[src/rtl/pkt_fifo_pkg.sv]
// Shared helpers for the packet FIFO: pointer width derivation.
package pkt_fifo_pkg;

  // Pointer width: index bits plus one wrap bit, so full and empty can be told apart.
  function automatic int ptr_w(input int depth);
    return $clog2(depth) + 1;
  endfunction

endpackage

[src/rtl/sdp_ram.sv]
// Simple dual-port RAM: one write port and one registered read port.
// The array has no reset. The read register resets so that rd_data starts at zero.
module sdp_ram #(
  parameter int WIDTH = 9,
  parameter int DEPTH = 16,
  parameter int AW    = $clog2(DEPTH)
) (
  input  logic             clk,
  input  logic             rst,
  input  logic             we,
  input  logic [AW-1:0]    waddr,
  input  logic [WIDTH-1:0] wdata,
  input  logic             re,
  input  logic [AW-1:0]    raddr,
  output logic [WIDTH-1:0] rdata
);

  logic [WIDTH-1:0] mem [DEPTH];
  logic [WIDTH-1:0] rdata_d;
  logic [WIDTH-1:0] rdata_q;

  // Storage array write port.
  always_ff @(posedge clk) begin
    if (we) begin
      mem[waddr] <= wdata;
    end
  end

  // Hold the last read word unless a new read is issued.
  always_comb begin
    rdata_d = rdata_q;
    if (re) begin
      rdata_d = mem[raddr];
    end else begin
      rdata_d = rdata_q;
    end
  end

  // Read data register.
  always_ff @(posedge clk or posedge rst) begin
    if (rst) begin
      rdata_q <= '0;
    end else begin
      rdata_q <= rdata_d;
    end
  end

  assign rdata = rdata_q;

endmodule

[src/rtl/pkt_fifo.sv]
// Store-and-forward packet FIFO. Frames are written speculatively and become
// readable only once their last word commits. A frame can be discarded by the
// writer, and a frame that overflows the FIFO is dropped automatically.
module pkt_fifo
  import pkt_fifo_pkg::*;
#(
  parameter int WIDTH    = 8,
  parameter int DEPTH    = 16,
  parameter int AF_LEVEL = 12
) (
  input  logic                   clk,
  input  logic                   rst,
  input  logic                   wr_en,
  input  logic [WIDTH-1:0]       wr_data,
  input  logic                   wr_last,
  input  logic                   wr_drop,
  input  logic                   rd_en,
  output logic [WIDTH-1:0]       rd_data,
  output logic                   rd_last,
  output logic                   rd_valid,
  output logic                   empty,
  output logic                   full,
  output logic                   almost_full,
  output logic [$clog2(DEPTH):0] fill,
  output logic [$clog2(DEPTH):0] pkt_count,
  output logic                   drop_pulse
);

  localparam int AW = $clog2(DEPTH);
  localparam int PW = ptr_w(DEPTH);

  typedef struct packed {
    logic             last;
    logic [WIDTH-1:0] data;
  } entry_t;

  logic [PW-1:0]    wr_ptr_q, wr_ptr_d;
  logic [PW-1:0]    cm_ptr_q, cm_ptr_d;
  logic [PW-1:0]    rd_ptr_q, rd_ptr_d;
  logic [PW-1:0]    pkt_count_q, pkt_count_d;
  logic             ovf_q, ovf_d;
  logic             drop_q, drop_d;
  logic             rd_valid_q, rd_valid_d;
  // Copy of each entry's last flag, readable in the same cycle the word is popped.
  logic [DEPTH-1:0] last_vec_q, last_vec_d;

  logic             wr_accept;
  logic             commit;
  logic             rd_fire;
  logic             rd_dec;
  logic [PW-1:0]    fill_s;
  entry_t           wr_entry;
  entry_t           rd_entry;

  assign fill_s      = wr_ptr_q - rd_ptr_q;
  assign empty       = (rd_ptr_q == cm_ptr_q);
  assign full        = (fill_s == PW'(DEPTH));
  assign almost_full = (fill_s >= PW'(AF_LEVEL));
  assign fill        = fill_s;
  assign pkt_count   = pkt_count_q;
  assign drop_pulse  = drop_q;
  assign rd_valid    = rd_valid_q;

  assign rd_fire  = rd_en & ~empty;
  assign rd_dec   = rd_fire & last_vec_q[rd_ptr_q[AW-1:0]];
  assign wr_entry = '{last: wr_last, data: wr_data};

  // Write side: accept, commit, drop and overflow handling.
  always_comb begin
    wr_ptr_d   = wr_ptr_q;
    cm_ptr_d   = cm_ptr_q;
    ovf_d      = ovf_q;
    drop_d     = 1'b0;
    wr_accept  = 1'b0;
    commit     = 1'b0;
    last_vec_d = last_vec_q;
    if (wr_drop) begin
      wr_ptr_d = cm_ptr_q;
      ovf_d    = 1'b0;
      drop_d   = 1'b1;
    end else if (wr_en) begin
      if (ovf_q) begin
        if (wr_last) begin
          wr_ptr_d = cm_ptr_q;
          ovf_d    = 1'b0;
          drop_d   = 1'b1;
        end else begin
          ovf_d = 1'b1;
        end
      end else if (full) begin
        // A last word that overflows ends its frame at once; otherwise arm ovf
        // and discard until the frame's last word arrives.
        if (wr_last) begin
          wr_ptr_d = cm_ptr_q;
          drop_d   = 1'b1;
        end else begin
          ovf_d = 1'b1;
        end
      end else begin
        wr_accept                     = 1'b1;
        wr_ptr_d                      = wr_ptr_q + PW'(1);
        last_vec_d[wr_ptr_q[AW-1:0]]  = wr_last;
        if (wr_last) begin
          cm_ptr_d = wr_ptr_q + PW'(1);
          commit   = 1'b1;
        end else begin
          cm_ptr_d = cm_ptr_q;
        end
      end
    end else begin
      wr_ptr_d = wr_ptr_q;
    end
  end

  // Read side pointer, valid strobe and committed-frame counter.
  always_comb begin
    rd_ptr_d   = rd_ptr_q + (rd_fire ? PW'(1) : PW'(0));
    rd_valid_d = rd_fire;
    case ({commit, rd_dec})
      2'b10:   pkt_count_d = pkt_count_q + PW'(1);
      2'b01:   pkt_count_d = pkt_count_q - PW'(1);
      default: pkt_count_d = pkt_count_q;
    endcase
  end

  // Pointer, counter and status registers.
  always_ff @(posedge clk or posedge rst) begin
    if (rst) begin
      wr_ptr_q    <= '0;
      cm_ptr_q    <= '0;
      rd_ptr_q    <= '0;
      pkt_count_q <= '0;
      ovf_q       <= 1'b0;
      drop_q      <= 1'b0;
      rd_valid_q  <= 1'b0;
      last_vec_q  <= '0;
    end else begin
      wr_ptr_q    <= wr_ptr_d;
      cm_ptr_q    <= cm_ptr_d;
      rd_ptr_q    <= rd_ptr_d;
      pkt_count_q <= pkt_count_d;
      ovf_q       <= ovf_d;
      drop_q      <= drop_d;
      rd_valid_q  <= rd_valid_d;
      last_vec_q  <= last_vec_d;
    end
  end

  sdp_ram #(
    .WIDTH (WIDTH + 1),
    .DEPTH (DEPTH),
    .AW    (AW)
  ) u_ram (
    .clk   (clk),
    .rst   (rst),
    .we    (wr_accept),
    .waddr (wr_ptr_q[AW-1:0]),
    .wdata (wr_entry),
    .re    (rd_fire),
    .raddr (rd_ptr_q[AW-1:0]),
    .rdata (rd_entry)
  );

  assign rd_data = rd_entry.data;
  assign rd_last = rd_entry.last;

endmodule

[config.mk]
export PLATFORM = ihp-sg13g2
export DESIGN_NAME = pkt_fifo
export DESIGN_NICKNAME = d
export VERILOG_FILES = /design/src/rtl/pkt_fifo_pkg.sv /design/src/rtl/sdp_ram.sv /design/src/rtl/pkt_fifo.sv
export SDC_FILE = /design/constraint.sdc
export NUM_CORES = 1
export LEC_CHECK = 0
export BUFFER_PORTS_ARGS = -buffer_cell sg13g2_buf_2
export CELL_PAD_IN_SITES_DETAIL_PLACEMENT = 2
export CELL_PAD_IN_SITES_GLOBAL_PLACEMENT = 2
export CORE_MARGIN = 30
export CORE_UTILIZATION = 48
export CTS_BUF_LIST = sg13g2_buf_8
export DETAILED_ROUTE_END_ITERATION = 6
export PLACE_DENSITY_LB_ADDON = 0.15
export SLEW_MARGIN = 20
export SYNTH_ARGS = -nofsm -noshare
export SYNTH_HDL_FRONTEND = slang
export SYNTH_SLANG_ARGS = --single-unit
export TNS_END_PERCENT = 10
[constraint.sdc]
create_clock -name clk -period 2.35 [get_ports clk]
set_input_delay 0.5875 -clock clk [delete_from_list [all_inputs] [get_ports clk]]
set_output_delay 0.5875 -clock clk [all_outputs]
set_load 0.02 [all_outputs]
==> reports/results.tsv, run 1 <==
metric	value	unit
Reg2Reg Setup Slack	240	ps
hold crit path type	reg -> reg	
Simple-Gate Fraction of Synth Area	4.850	%
Vias	5583	
max-fanout violation count	1	
Initial DRC Count	204	
status	complete, but fails checks	
CTS tree	done	
# Taps	0	
IO Count	38	
routed len/inst	36.91	µm
final hold viol count	0	
largest net degree at the start of global routing	17	
XOR/XNOR Fraction of Synth Area	2.464	%
hold_buf cts	0	
Netlist cell types	34	
Area Growth Syn to Fin	15.92	%
Clock power frac	18.4	%
Ant. Diodes	0	
min-delay src	pkt_count[4]	
combinational power share	28.7	%
# fillers	1803	
Synth area leader	dfrbpq_1	
NetSw	3.110	mW
clk_skew	8.628	ps
CP max FO	6	
TritonCTS Buffers	49	
FP Rows	48	
CTS Sinks	192	
Die X	245.4	µm
Rel. slew slack	82.87	%
Net Sw Frac	23.34	%
crit path from	rd_ptr_q[1]	
CTS-repair resized insts	0	
Remaining DRCs	0	
routability cong.	0.4913	
Final HPWL DP	24.77	mm
total track usage	7.138	%
Hold Crit Endpoint	pkt_count[4]	
worst r2r path cells	10	
Power Density	696.7	nW/µm²
setup_tns	0	ps
Final Non-Filler Cells	881	
failing checks	fanout limit	
sequential power share	53.0	%
Area contributors post-synth	dfrbpq_1 57%, mux2_1 19%, mux4_1 11%	
CP startpoint kind	flip-flop	
Max-Cap Viols	0	
Detailed Route WL	32.52	mm
Clock Latency Late Sink	310	ps
antenna-violating nets left	0	
Longest Clk Path Bufs	3	
placed insts	832	
global-route wire length before repair	49.56	mm
Core ar.	33530	µm²
Yosys warning count	1	
crit path DAT	1580	ps
share of the synthesized area in the top cell type	57.02	%
LEAKAGE	1015	nW
Final setup viols	0	
routed wl Metal4	249	µm
Syn Std Cell Area	16500	µm²
Max Slew Vio Count	0	
internal power	10.21	mW
nature of the critical path endpoint	output pin	
Hold Path Depth	1	
Slowest cell on crit path	nor4_2	
peak per-stage delay on the critical path	240	ps
cell count after synthesis	628	
# Post-CTS Setup Buffers	0	
most numerous cell in the Yosys netlist	dfrbpq_1	
1st-pass router iterations	5	
Metal3 WL	13.58	mm
Congestion Overflow GR	0	
total die area	60210	µm²
CP Class	reg -> out	
Metal2 wire length	18.68	mm
Final Net Count	897	
H-tree depth	5	
Tcrit/Tclk final	92.16	%
share of cells above drive strength 1	11.24	%
die height	245.4	µm
ys flop type	dfrbpq_1	
mux contribution to synthesized area	30.35	%
post-synthesis sequential area ratio	57.02	%
largest family of logic cells by synthesized area	multiplexers	
Worst-Margin Slew	429.4	ps
Syn Area/Cell	26.27	µm²
synth cell count leaders	192 x dfrbpq_1, 173 x mux2_1, 49 x mux4_1	
FF+latch count, synth	192	
Worst R2R End	u_ram.mem[5][6]	
post-synthesis compound-gate area fraction	1.506	%
Max IR drop VDD	10.76	mV
initial core utilization	49.20	%
vias per cell	6.337	
Tmin final	2166	ps
antenna violations before repair	0	
CP required	1760	ps
Max Clk Rate	461.7	MHz
worst-path cell chain	nand2b_1 -> a221oi_1 -> o21ai_1 -> nor4_2 -> or2_1 -> buf_2	
Worst R2R Start	rd_ptr_q[1]	
Root Driver	buf_8	
clock transition at the registers of the reported paths	30	ps
setup repair after global routing missed its margin	no	
PortBufs	37	
vias in the first global route	6380	
==> cell usage in the layout, fill, tap and decap left out, types with 7 or more instances in the layout <==
cell type  Yosys  layout
dfrbpq_1     192     192
mux2_1       173     173
tiehi          1     144
buf_1         37      80
mux4_1        49      49
buf_8          3      49
buf_2         23      44
nand2_1       19      19
xnor2_1       18      18
nand3_1       15      15
inv_1         11      11
nor2_1        11      11
xor2_1        10      10
a21oi_1       10      10
nand4_1        8       8
nor3_1         7       7
==> layer usage <==
metal / track usage [%] / vias up / part of all wire [%]
Metal1: - / 2849 / -
Metal2: 18.58 / 2680 / 57
Metal3: 10.80 / 48 / 42
Metal4: 0 / 6 / 0.77
Metal5: 0 / - / 0.043
==> worst max-delay path by stage <==
stage,endpoint,depth (start not counted)
CTS,full,6
global placement,u_ram.rdata[3],6
global route,full,6
finish,full,6
floorplan,almost_full,7
detailed placement,u_ram.mem[5][6],10
==> worst max-delay path, delay by kind of cell (launching register included) <==
family          cells  cell delay (ps)
compound gates      2              370
buf+inv             1              130
simple gates        3              550
flops               1              230
==> state kept, by name, indices dropped and copies added (netlist names) <==
register and flops:
u_ram.mem 144, u_ram.rdata 9, last_vec_q 16, rd_ptr_q 5, pkt_count 5, ovf_q 1
drop_pulse 1, cm_ptr_q 5, wr_ptr_q 5, rd_valid 1
==> logic make-up after synthesis <==
family,after synthesis
xor+xnor,28
mux,222
buf+inv,75
other cells,1
simple gates,86
flops,192
compound gates,24
==> through the flow <==
| step | hold slack [ps] | setup WS (ps) | power (mW) | utilization, % | cell area [µm²] |
|---|---|---|---|---|---|
| after floorplan | 288.2 | 612.9 | 9.878 | - | 17530 |
| after global placement | 274.6 | 279.5 | 10.77 | 53.58 | 17970 |
| after detailed placement | 299.6 | 280.2 | 10.94 | 53.58 | 17970 |
| after global routing | 320.4 | 24.94 | 13.90 | 57.03 | 19120 |
| final | 312.2 | 184.2 | 13.32 | 57.03 | 19120 |
| after CTS | 310.8 | 170.2 | 13.42 | 57.03 | 19120 |
==> final cells by class <==
type	instances	area (µm²)	share of cell area (%)
sequential	192	9406	49.19
multi-input combinational	360	6461	33.79
clock buffer	49	1156	6.044
tie	144	1045	5.465
timing repair buffer	125	994.3	5.200
inverter	11	59.88	0.3131
==> power by group through the flow <==
stage	logic, mW	registers [mW]	clock network, mW
2_1_floorplan	2.99	6.89	0
3_5_place_dp	3.83	7.11	0
3_3_place_gp	3.73	7.03	0
5_1_grt	4.12	7.18	2.61
4_1_cts	3.87	7.07	2.47
6_report	3.82	7.05	2.44
(Power assumes the default switching activity.)
==> inputs of run 2 (changes only) <==
- SETUP_SLACK_MARGIN: default -> 0.2
==> reports/results.tsv, run 2 (synthesis gave the netlist of run 1 again) <==
metric	value	unit	change
worst-path cell chain	xnor2_1 -> nand3b_1 -> nor3_1 -> and3_2 -> or2_1 -> buf_2		
Hold Crit Endpoint	pkt_count[4]		
CP Class	reg -> out		
CP max FO	5		-1
clock transition at the registers of the reported paths	30	ps	about the same
1st-pass router iterations	5		unchanged
# Taps	0		unchanged
status	complete, but fails checks		
sequential power share	52.8	%	-0.2 points
global-route wire length before repair	49.62	mm	+0.10%
total track usage	7.144	%	about the same
Tmin final	1998	ps	-167.4 ps
Power Density	695.7	nW/µm²	-0.13%
Worst-Margin Slew	433.6	ps	+4.119 ps
NetSw	3.122	mW	+0.39%
CTS Sinks	192		unchanged
Slowest cell on crit path	dfrbpq_1		
setup repair after global routing missed its margin	no		
Vias	5621		+0.68%
CP startpoint kind	flip-flop		
Core ar.	33530	µm²	unchanged
total die area	60210	µm²	unchanged
final hold viol count	0		unchanged
Final Net Count	907		+1.1%
Reg2Reg Setup Slack	380	ps	+140 ps
Net Sw Frac	23.37	%	about the same
largest register by flop count	u_ram.mem		
antenna-violating nets left	0		unchanged
commonest cells after routing, fill and taps aside	190 x dfrbpq_1, 173 x mux2_1, 144 x tiehi		
worst r2r path cells	6		-4
initial core utilization	49.20	%	unchanged
vias per cell	6.309		-0.45%
hold_buf cts	0		unchanged
Clock Latency Late Sink	310	ps	about the same
FP Rows	48		unchanged
LEAKAGE	1012	nW	-0.36%
commonest non-fill, non-tap cell in the layout	dfrbpq_1		
Max IR drop VDD	10.76	mV	about the same
Rel. slew slack	82.71	%	-0.16 points
Worst R2R Start	rd_ptr_q[2]		
Final setup viols	0		unchanged
min-delay src	pkt_count[4]		
CP required	1760	ps	about the same
max-fanout violation count	1		unchanged
hold crit path type	reg -> reg		
nature of the critical path endpoint	output pin		
Worst R2R End	u_ram.rdata[8]		
Area Growth Syn to Fin	16.42	%	
Hold Slack	310.1	ps	-2.116 ps
vias in the first global route	6397		+0.27%
Die X	245.4	µm	unchanged
setup_tns	0	ps	unchanged
internal power	10.24	mW	+0.27%
Max Clk Rate	500.4	MHz	+8.4%
Initial DRC Count	223		+9.3%
crit path DAT	1410	ps	-170 ps
share of cells above drive strength 1	11.78	%	+0.55 points
Detailed Route WL	32.70	mm	+0.56%
TritonCTS Buffers	49		unchanged
Final HPWL DP	24.77	mm	unchanged
CTS tree	done		
Remaining DRCs	0		unchanged
routed len/inst	36.70	µm	-0.57%
PortBufs	37		unchanged
die height	245.4	µm	unchanged
Clock power frac	18.3	%	about the same
Max Slew Vio Count	0		unchanged
Congestion Overflow GR	0		unchanged
# fillers	1800		-0.17%
clk_skew	8.504	ps	-0.1235 ps
combinational power share	28.8	%	about the same
IO Count	38		unchanged
Hold Path Depth	1		unchanged
Longest Clk Path Bufs	3		unchanged
Max-Cap Viols	0		unchanged
antenna violations before repair	0		unchanged
Final Core Density	57.28	%	+0.25 points
peak per-stage delay on the critical path	240	ps	about the same
H-tree depth	5		unchanged
Tcrit/Tclk final	85.04	%	-7.1 points
Largest register FFs	144		unchanged
Root Driver	buf_8		
failing checks	fanout limit		
routability cong.	0.4913		unchanged
largest net degree at the start of global routing	17		unchanged
Ant. Diodes	0		unchanged
-- run 2: how the worst max path moves through the flow --
stage / start / endpoint / slack (ps) / depth (start not counted)
2_1_floorplan: rd_ptr_q[0] / almost_full / 610 / 7
3_3_place_gp: rd_ptr_q[2] / u_ram.rdata[3] / 280 / 6
3_5_place_dp: rd_ptr_q[1] / u_ram.mem[5][6] / 280 / 10
4_1_cts: rd_ptr_q[1] / full / 210 / 7
5_1_grt: rd_ptr_q[1] / full / 190 / 7
6_report: rd_ptr_q[2] / full / 350 / 6
-- run 2: layer usage --
metal   up-vias  wire [µm]  track usage (%)
Metal3       46      13600            10.81
Metal4        4        216                0
Metal1     2865          -                -
Metal5        -         10                0
Metal2     2706      18870            18.60
-- run 2: cell type report --
class | instances | area (µm²) | area share (%)
Multi-Input combinational cell | 360 | 6461 | 33.64
Tie cell | 144 | 1045 | 5.442
Timing Repair Buffer | 135 | 1072 | 5.583
Clock buffer | 49 | 1156 | 6.018
Sequential cell | 192 | 9409 | 48.99
Inverter | 11 | 61.69 | 0.3212
-- run 2: what timing repair did --
action	4_1_cts	5_1_grt
setup endpoints to repair	1	86
pin swaps	2	5
resized for setup	0	4
setup buffers	2	8
-- run 2: critical path: cells and delay by family, from the launching register on --
kind | cells | cell delay (ps)
xor gates and xnor gates | 1 | 140
buffers and inverters | 1 | 110
and+or+nand+nor | 4 | 620
DFF | 1 | 240
-- run 2: power by group through the flow --
stage               clock [mW]  sequential (mW)  combinational (mW)
floorplan                    0             6.89                2.99
global placement             0             7.03                3.73
detailed placement           0             7.11                3.83
CTS                       2.47             7.07                3.88
global route              2.61             7.18                4.16
finish                    2.45             7.06                3.85
-- run 2: metrics by stage --
step           instances  setup slack, ps  instance area [µm²]  total power, mW
2_1_floorplan        771            612.9                17530            9.878
3_3_place_gp         832            279.5                17970            10.77
3_5_place_dp         832            280.2                17970            10.94
4_1_cts              883            209.3                19140            13.43
5_1_grt              891            185.9                19210            13.95
6_report             891            351.6                19210            13.36
==> inputs of run 3 (changes only) <==
- CORE_UTILIZATION: 48 -> 45
==> reports/results.tsv, run 3 (synthesis gave the netlist of run 1 again) <==
metric	value	unit	change
Final setup viols	0		unchanged
Slowest cell on crit path	dfrbpq_2		
global-route wire length before repair	50.08	mm	+0.93%
Largest register FFs	144		unchanged
routability cong.	0.5007		+1.9%
clock transition at the registers of the reported paths	30	ps	about the same
Tcrit/Tclk final	89.59	%	+4.5 points
hold_buf cts	0		unchanged
PortBufs	37		unchanged
Longest Clk Path Bufs	3		unchanged
vias in the first global route	6322		-1.2%
Initial DRC Count	247		+11%
CP required	1760	ps	about the same
routed len/inst	37.32	µm	+1.7%
worst-path cell chain	nand2b_2 -> a221oi_1 -> o21ai_1 -> buf_2 -> nor4_2 -> or2_1 -> buf_2		
Congestion Overflow GR	0		unchanged
routed wl Metal4	292	µm	+35%
vias per cell	6.269		-0.63%
Tmin final	2105	ps	+106.9 ps
Area Growth Syn to Fin	16.40	%	about the same
CTS tree	done		
FP Rows	50		+4.2%
nature of the critical path endpoint	output pin		
commonest cells after routing, fill and taps aside	191 x dfrbpq_1, 173 x mux2_1, 144 x tiehi		
die height	251.5	µm	+2.5%
Clock Latency Late Sink	310	ps	about the same
initial core utilization	45.69	%	-3.5 points
final hold viol count	0		unchanged
clk_skew	5.250	ps	-3.254 ps
Max-Cap Viols	0		unchanged
crit path DAT	1520	ps	+110 ps
hold crit path type	reg -> reg		
Root Driver	buf_8		
status	complete, but fails checks		
Core ar.	36110	µm²	+7.7%
Rel. slew slack	82.39	%	-0.32 points
Detailed Route WL	33.18	mm	+1.5%
Power Density	697.6	nW/µm²	+0.27%
CTS Sinks	192		unchanged
H-tree depth	5		unchanged
Vias	5573		-0.85%
Max Slew Vio Count	0		unchanged
CP startpoint kind	flip-flop		
commonest non-fill, non-tap cell in the layout	dfrbpq_1		
Die X	251.5	µm	+2.5%
Final HPWL DP	24.79	mm	about the same
setup repair after global routing missed its margin	yes		
failing checks	fanout limit		
Worst-Margin Slew	441.5	ps	+7.990 ps
Final Core Density	53.18	%	-4.1 points
peak per-stage delay on the critical path	210	ps	-30 ps
largest net degree at the start of global routing	17		unchanged
max-fanout violation count	1		unchanged
Remaining DRCs	0		unchanged
antenna violations before repair	0		unchanged
TritonCTS Buffers	49		unchanged
antenna-violating nets left	0		unchanged
LEAKAGE	1173	nW	+16%
setup_tns	0	ps	unchanged
# Taps	0		unchanged
Ant. Diodes	0		unchanged
Final Net Count	905		-0.22%
CP max FO	5		unchanged
1st-pass router iterations	4		-1
CP Class	reg -> out		
# fillers	1983		+10%
share of cells above drive strength 1	11.81	%	+0.027 points
total die area	63230	µm²	+5.0%
Metal2 wire length	18.44	mm	-2.3%
most frequent CP cell	buf_2		
Metal3 WL	14.45	mm	+6.2%
largest register by flop count	u_ram.mem		
Max IR drop VDD	10.81	mV	+0.45%
total track usage	7.123	%	-0.021 points
Max Clk Rate	475.0	MHz	-5.1%
IO Count	38		unchanged
run 3: cell count changes in the layout (fill, tap and decap cells not counted), sizes merged:
cell	before	now
buf	184	182
run 3: layer usage:
metal / global-route usage [%] / share of wire, % / up-vias
Metal3: 11.19 / 44 / 47
Metal5: 0 / 0 / -
Metal1: - / - / 2864
Metal4: 0.05549 / 0.88 / 0
Metal2: 17.96 / 56 / 2662
run 3: cell type report:
class | count | area (µm²) | area share, %
sequential | 192 | 9408 | 48.99
multi-input combinational | 360 | 6470 | 33.70
clock buffer | 49 | 1156 | 6.019
timing repair buffer | 133 | 1061 | 5.528
tie | 144 | 1045 | 5.443
inverter | 11 | 61.69 | 0.3213
run 3: path summary, 6_finish.rpt:
kind | cells past startpoint | from | slack [ps] | end
max reg2reg | 11 | rd_ptr_q[1] | 300 | last_vec_q[2]
min reg2reg | 1 | pkt_count[4] | 290 | pkt_count[4]
max | 7 | rd_ptr_q[1] | 240 | full
min | 1 | pkt_count[4] | 290 | pkt_count[4]
max in group asynchronous | 4 | rst | 1120 | u_ram.rdata[2]
min in group asynchronous | 2 | rst | 650 | rd_ptr_q[2]
run 3: power breakdown:
| part | switching, mW | internal [mW] | total (mW) |
|---|---|---|---|
| logic | 1.64 | 2.26 | 3.89 |
| registers | 0.583 | 6.46 | 7.04 |
| clock network | 0.933 | 1.53 | 2.46 |
| total | 3.15 | 10.2 | 13.4 |
run 3: stage by stage:
step | power [mW] | instance area (µm²) | worst slack, ps | hold slack (ps) | instances
floorplan | 9.878 | 17530 | 612.9 | 288.2 | 771
global placement | 10.81 | 17960 | 198.2 | 273.2 | 831
detailed placement | 10.96 | 17960 | 148.4 | 280.2 | 831
CTS | 13.45 | 19120 | 175.2 | 296.3 | 880
global route | 13.99 | 19200 | 124.7 | 312.8 | 889
finish | 13.40 | 19200 | 244.7 | 290.8 | 889
run 3: critical path: cells and delay by family, from the launching register on:
| family | cells | cell delay [ps] |
|---|---|---|
| AO/OA/AOI/OAI | 2 | 320 |
| AND/OR/NAND/NOR | 3 | 460 |
| buffers and inverters | 2 | 230 |
| flip-flops | 1 | 210 |
run 3: what timing repair did:
item	in CTS	in global routing
gates resized for setup	3	5
setup buffers	0	9
setup endpoints to repair	4	78
pin swaps	0	6
